<file path="src/rtl/crtc_timing.sv">
// Character-mode CRT timing generator.
// Produces the character load strobe, display enable, raw syncs, raster
// address, video RAM address and cursor flag from the dot clock. It also
// holds a bus-writable cursor address with a blink phase.
//
// Bus strobes: W_CADDR / R_CADDR are asynchronous levels. Each one passes
// through a 2-flop shift register. An action fires once, on the cycle the
// register reads 01, which is two clocks after the rising edge. A strobe
// held high does not fire again. A write and a read that fire in the same
// cycle return the value from before the write.
module crtc_timing #(
  parameter int H_TOTAL      = 100,
  parameter int H_DISP       = 80,
  parameter int H_SYNC_START = 82,
  parameter int H_SYNC_WIDTH = 12,
  parameter int V_TOTAL      = 525,
  parameter int V_DISP       = 480,
  parameter int V_SYNC_START = 490,
  parameter int V_SYNC_WIDTH = 2,
  parameter int CHAR_H       = 16
) (
  input  logic        DOTCLOCK,
  input  logic        nRESET,
  input  logic        sec_pulse,
  input  logic        W_CADDR,
  input  logic        R_CADDR,
  input  logic [15:0] DBI,
  output logic [15:0] DBO,
  output logic        ph2,
  output logic        DE,
  output logic        HS,
  output logic        VS,
  output logic [4:0]  RA,
  output logic [13:0] MA,
  output logic        cursor
);

  localparam int HW = $clog2(H_TOTAL);
  localparam int VW = $clog2(V_TOTAL);

  // Timing counters: dot within character, character, scanline, raster row
  // line and the RAM address of column 0 of the current row.
  logic [2:0]    dot;
  logic [HW-1:0] h;
  logic [VW-1:0] v;
  logic [4:0]    ra;
  logic [13:0]   row_base;

  // Cursor and bus state.
  logic [13:0] cur_addr;
  logic        cur_en;
  logic        blink;
  logic [1:0]  w_sync;
  logic [1:0]  r_sync;
  logic        w_fire;
  logic        r_fire;
  logic        dbi_unused;

  // Values one and two characters ahead of the current one.
  logic          h_last, v_last, ra_last;
  logic [HW-1:0] h_p1, h_p2;
  logic          wrap2;
  logic [VW-1:0] v_p1;
  logic [4:0]    ra_p1;
  logic [13:0]   base_p1;

  // Load target (next character): used on the edge entering dot 7.
  logic [VW-1:0] t1_v;
  logic [4:0]    t1_ra;
  logic [13:0]   t1_addr;
  logic          t1_de;

  // Character after the load target: MA for it is presented during the
  // next character window, so the RAM sees it a full window early.
  logic [13:0] t2_addr;
  logic        t2_disp;

  logic hs_next, vs_next;

  assign w_fire     = (w_sync == 2'b01);
  assign r_fire     = (r_sync == 2'b01);
  assign dbi_unused = DBI[14];

  // Lookahead arithmetic; row base advances by H_DISP instead of multiplying.
  always_comb begin
    h_last  = (h == HW'(H_TOTAL - 1));
    v_last  = (v == VW'(V_TOTAL - 1));
    ra_last = (ra == 5'(CHAR_H - 1));

    h_p1  = h_last ? '0 : h + 1'b1;
    h_p2  = (h_p1 == HW'(H_TOTAL - 1)) ? '0 : h_p1 + 1'b1;
    wrap2 = h_last || (h_p1 == HW'(H_TOTAL - 1));

    v_p1    = v_last ? '0 : v + 1'b1;
    ra_p1   = (v_last || ra_last) ? 5'd0 : ra + 5'd1;
    base_p1 = v_last ? 14'd0 : (ra_last ? row_base + 14'(H_DISP) : row_base);

    t1_v    = h_last ? v_p1 : v;
    t1_ra   = h_last ? ra_p1 : ra;
    t1_addr = (h_last ? base_p1 : row_base) + 14'(h_p1);
    t1_de   = (int'(h_p1) < H_DISP) && (int'(t1_v) < V_DISP);

    t2_addr = (wrap2 ? base_p1 : row_base) + 14'(h_p2);
    t2_disp = (int'(h_p2) < H_DISP);

    hs_next = (int'(h_p1) >= H_SYNC_START) &&
              (int'(h_p1) < H_SYNC_START + H_SYNC_WIDTH);
    vs_next = (int'(v_p1) >= V_SYNC_START) &&
              (int'(v_p1) < V_SYNC_START + V_SYNC_WIDTH);
  end

  // Dot, character, scanline, raster and row-base counters.
  always_ff @(posedge DOTCLOCK or negedge nRESET) begin
    if (!nRESET) begin
      dot      <= 3'd0;
      h        <= '0;
      v        <= '0;
      ra       <= 5'd0;
      row_base <= 14'd0;
    end else begin
      dot <= dot + 3'd1;
      if (dot == 3'd7) begin
        h <= h_p1;
        if (h_last) begin
          v        <= v_p1;
          ra       <= ra_p1;
          row_base <= base_p1;
        end
      end
    end
  end

  // Load strobe plus DE/RA/cursor for the load target, set entering dot 7.
  always_ff @(posedge DOTCLOCK or negedge nRESET) begin
    if (!nRESET) begin
      ph2    <= 1'b0;
      DE     <= 1'b0;
      RA     <= 5'd0;
      cursor <= 1'b0;
    end else begin
      ph2 <= (dot == 3'd6);
      if (dot == 3'd6) begin
        DE     <= t1_de;
        RA     <= t1_ra;
        cursor <= t1_de && cur_en && blink && (t1_addr == cur_addr);
      end
    end
  end

  // Syncs change on character boundaries; MA is updated for displayed cells only.
  always_ff @(posedge DOTCLOCK or negedge nRESET) begin
    if (!nRESET) begin
      HS <= 1'b0;
      VS <= 1'b0;
      MA <= 14'd0;
    end else if (dot == 3'd7) begin
      HS <= hs_next;
      if (h_last) VS <= vs_next;
      if (t2_disp) MA <= t2_addr;
    end
  end

  // Bus strobe detection, cursor register, readback and blink phase.
  always_ff @(posedge DOTCLOCK or negedge nRESET) begin
    if (!nRESET) begin
      w_sync   <= 2'b00;
      r_sync   <= 2'b00;
      cur_addr <= 14'd0;
      cur_en   <= 1'b1;
      blink    <= 1'b1;
      DBO      <= 16'd0;
    end else begin
      w_sync <= {w_sync[0], W_CADDR};
      r_sync <= {r_sync[0], R_CADDR};
      if (r_fire) DBO <= {cur_en, 1'b0, cur_addr};
      if (w_fire) begin
        cur_addr <= DBI[13:0];
        cur_en   <= DBI[15];
      end
      if (sec_pulse) blink <= ~blink;
    end
  end

endmodule

</file>
<file path="config.mk">
export PLATFORM = asap7
export DESIGN_NAME = crtc_timing
export DESIGN_NICKNAME = d
export VERILOG_FILES = /design/src/rtl/crtc_timing.sv
export SDC_FILE = /design/constraint.sdc
export NUM_CORES = 1
export LEC_CHECK = 0
export BUFFER_PORTS_ARGS = -buffer_cell BUFx2_ASAP7_75t_R
export CORE_MARGIN = 1
export CORE_UTILIZATION = 30
export CORNER = BC
export CTS_CLUSTER_SIZE = 28
export DETAILED_ROUTE_END_ITERATION = 10
export PLACE_DENSITY = 0.51
export SETUP_SLACK_MARGIN = 50.0
export SYNTH_ARGS = -nofsm -noshare
export SYNTH_HDL_FRONTEND = slang
export SYNTH_SLANG_ARGS = --single-unit
export TNS_END_PERCENT = 30
</file>
<file path="constraint.sdc">
# times in ps, capacitances in fF
create_clock -name DOTCLOCK -period 710 [get_ports DOTCLOCK]
set_input_delay 71 -clock DOTCLOCK [delete_from_list [all_inputs] [get_ports DOTCLOCK]]
set_output_delay 71 -clock DOTCLOCK [all_outputs]
set_load 2 [all_outputs]
</file>
==> results.sh <==
export IMPL_run_status="finished, final reports clean"
export IMPL_vias=6502
export IMPL_clk_root_buffer_cell="BUFx4"
export IMPL_synth_largest_area_cell="DFFASRHQNx1"
export IMPL_drt_total_wl_mm=2.05
export IMPL_synth_flop_cell="DFFASRHQNx1"
export IMPL_async_flop_share=1.00
export IMPL_antennaDiodeCount=0
export IMPL_synthTopCellsByArea="DFFASRHQNx1, XNOR2x2, AO21x1"
export IMPL_arrival_ps=460
export IMPL_fin_crit_sh=0.594
export IMPL_drtIter0Drc=183
export IMPL_cts_tree="done"
export IMPL_cts_made_buffers=9
export IMPL_yosysTopAreaCellShare=0.384
export IMPL_port_buffers=58
export IMPL_h_tree_depth=3
export IMPL_hold_viol=0
export IMPL_drive_gt1_frac=0.320
export IMPL_drc=0
export IMPL_cts_repair_resized=0
export IMPL_required_ps=748
export IMPL_total_leakage_power_uw=0.0585
export IMPL_grt_pass1_wl_mm=3.20
export IMPL_ys_seq_elements=98
export IMPL_clkSinkCount=98
export IMPL_holdWs_ps=16.1
export IMPL_start_util=0.303
export IMPL_grt_pass1_vias=5986
export IMPL_syn_area_um2=96.7
export IMPL_syn_inst=698
export IMPL_grt_start_max_net_pins=53
export IMPL_start_kind="register"
export IMPL_area_delta_synth_final_pct=11.5
export IMPL_min_period_ps=422
export IMPL_hpwl_mm=1.48
export IMPL_avgViaCountPerCell=6.77
export IMPL_track_usage=0.0634
export IMPL_core_area_um2=319
export IMPL_core_rowCount=66
export IMPL_end_kind="register"
export IMPL_rsz0062_at_grt="false"
export IMPL_synth_most_common_cell="DFFASRHQNx1"
export IMPL_clk_pin_slew_ps=23
export IMPL_grt_overflow=0
export IMPL_maxSlewViolCount=0
export IMPL_dieArea_um2=398
export IMPL_synthDistinctLibCells=48
export IMPL_skew_ps=4.72
export IMPL_vdd_drop_max_uv=1470
export IMPL_power_density_nw_per_um2=3240
export IMPL_worst_slew_pin_slew_ps=189
export IMPL_setup_viol=0
export IMPL_synthTopCellsByCount="DFFASRHQNx1, INVx1, AO21x1"
export IMPL_postCtsHoldBufs=0
export IMPL_cap_viol_max_count=0
export IMPL_gp_congestion=0.549
export IMPL_yosysSeqAreaShare=0.384
export IMPL_clk_latency_ps=52
export IMPL_cts_buffer_depth=2
export IMPL_postRouteAntennaNets=0
export IMPL_top_level_ports=61
export IMPL_relSlewSlack=0.408
export IMPL_cts_setup_buffers=0
export IMPL_utilization=0.338
export IMPL_critPathKind="reg2reg"
export IMPL_die_w_um=20.0
export IMPL_first_pass_iters=3
export IMPL_die_height_um=20.0
export IMPL_syn_avg_cell_area_um2=0.139
export IMPL_hold_class="in2reg"
export IMPL_wl_per_cell_um=2.13
export IMPL_fmax_mhz=2370
export IMPL_nNetsFinal=845
export IMPL_fin_tns_setup_ps=0
export IMPL_yosysWarnings=1
export IMPL_cp_max_fo=26
metrics by stage:
| step | total power, uW | area (um^2) | instances | setup slack [ps] |
|---|---|---|---|---|
| 2_1_floorplan | 207 | 101 | 795 | 362 |
| 3_3_place_gp | 223 | 106 | 945 | 295 |
| 3_5_place_dp | 224 | 106 | 945 | 295 |
| 4_1_cts | 354 | 108 | 961 | 291 |
| 5_1_grt | 364 | 108 | 961 | 278 |
| 6_report | 350 | 108 | 961 | 288 |
where the power goes:
part | switching (uW) | internal (uW) | leakage [uW]
Clock | 79.2 | 52.6 | 0.00149
Combinational | 28.0 | 27.9 | 0.0464
Sequential | 10.9 | 151 | 0.0106
per-layer routing:
metal | vias up | GRT usage | routed length (um)
M1 | 2519 | - | -
M2 | 3694 | 0.149 | 858
M3 | 234 | 0.128 | 1030
M4 | 55 | 0.0121 | 101
M5 | 0 | 0.0189 | 61
M6 | 0 | 0 | 0
M7 | - | 0 | 0
worst paths after layout:
kind | cells past startpoint | startpoint | to | slack [ps]
max | 11 | h[1] | cursor | 288
min in group asynchronous | 1 | nRESET | RA[0] | 53
max reg2reg | 11 | h[1] | cursor | 288
max in group asynchronous | 2 | nRESET | cur_en | 515
min | 1 | R_CADDR | r_sync[0] | 16
min reg2reg | 1 | w_sync[0] | w_sync[1] | 33
worst max-delay path, cell delays in order, from the launching register on:
cell	delay, ps
DFFASRHQNx1	81
OR4x1	46
OR2x2	53
OA211x2	44
OR4x1	31
AO31x2	18
MAJx2	26
MAJx2	30
OR4x1	29
OAI21x1	6
AO32x1	21
AO31x2	16
placed cells by master, fill, tap and decap left out, types with 14 or more instances in the layout:
cell type,count
AOI21x1,29
TIEHIx1,98
OR2x2,22
OR3x1,30
NAND2x1,14
XNOR2x2,49
DFFASRHQNx1,98
OA21x2,37
NOR2x1,49
AND3x1,27
INVx1,82
AND2x2,25
BUFx2,58
AO21x1,67
cell families (layout without fill, tap and decap cells):
kind of cell             count (synthesis)  count (layout)  share of synthesized area
adder cells (fa/ha/maj)                  9               9                     0.0122
flip-flops                              98              98                      0.384
AO/OA/AOI/OAI                          180             180                      0.201
buffers and inverters                  123             157                     0.0735
XOR/XNOR                                63              63                      0.105
AND/OR/NAND/NOR                        223             223                      0.224
other                                    2              99                   0.000904
cell type report:
class,count,area [um^2]
clock buffer,11,1.33
clock inverter,5,0.948
fill,1668,212
inverter,82,3.59
multi-input combinational,475,52.4
sequential,98,37.1
tap,132,3.85
tie,99,4.33
timing repair buffer,59,4.32
state kept, by name, summed over array words and instances, names as in the netlist:
| name | count |
|---|---|
| blink | 1 |
| MA | 14 |
| v | 10 |
| cur_addr | 14 |
| HS | 1 |
| cur_en | 1 |
| DE | 1 |
| dot | 3 |
| ra | 5 |
| row_base | 14 |
| VS | 1 |
| DBO | 15 |
| w_sync | 2 |
| ph2 | 1 |
| r_sync | 2 |
| cursor | 1 |
| h | 7 |
| RA | 5 |
No activity file was read; power rests on OpenSTA's default activity.
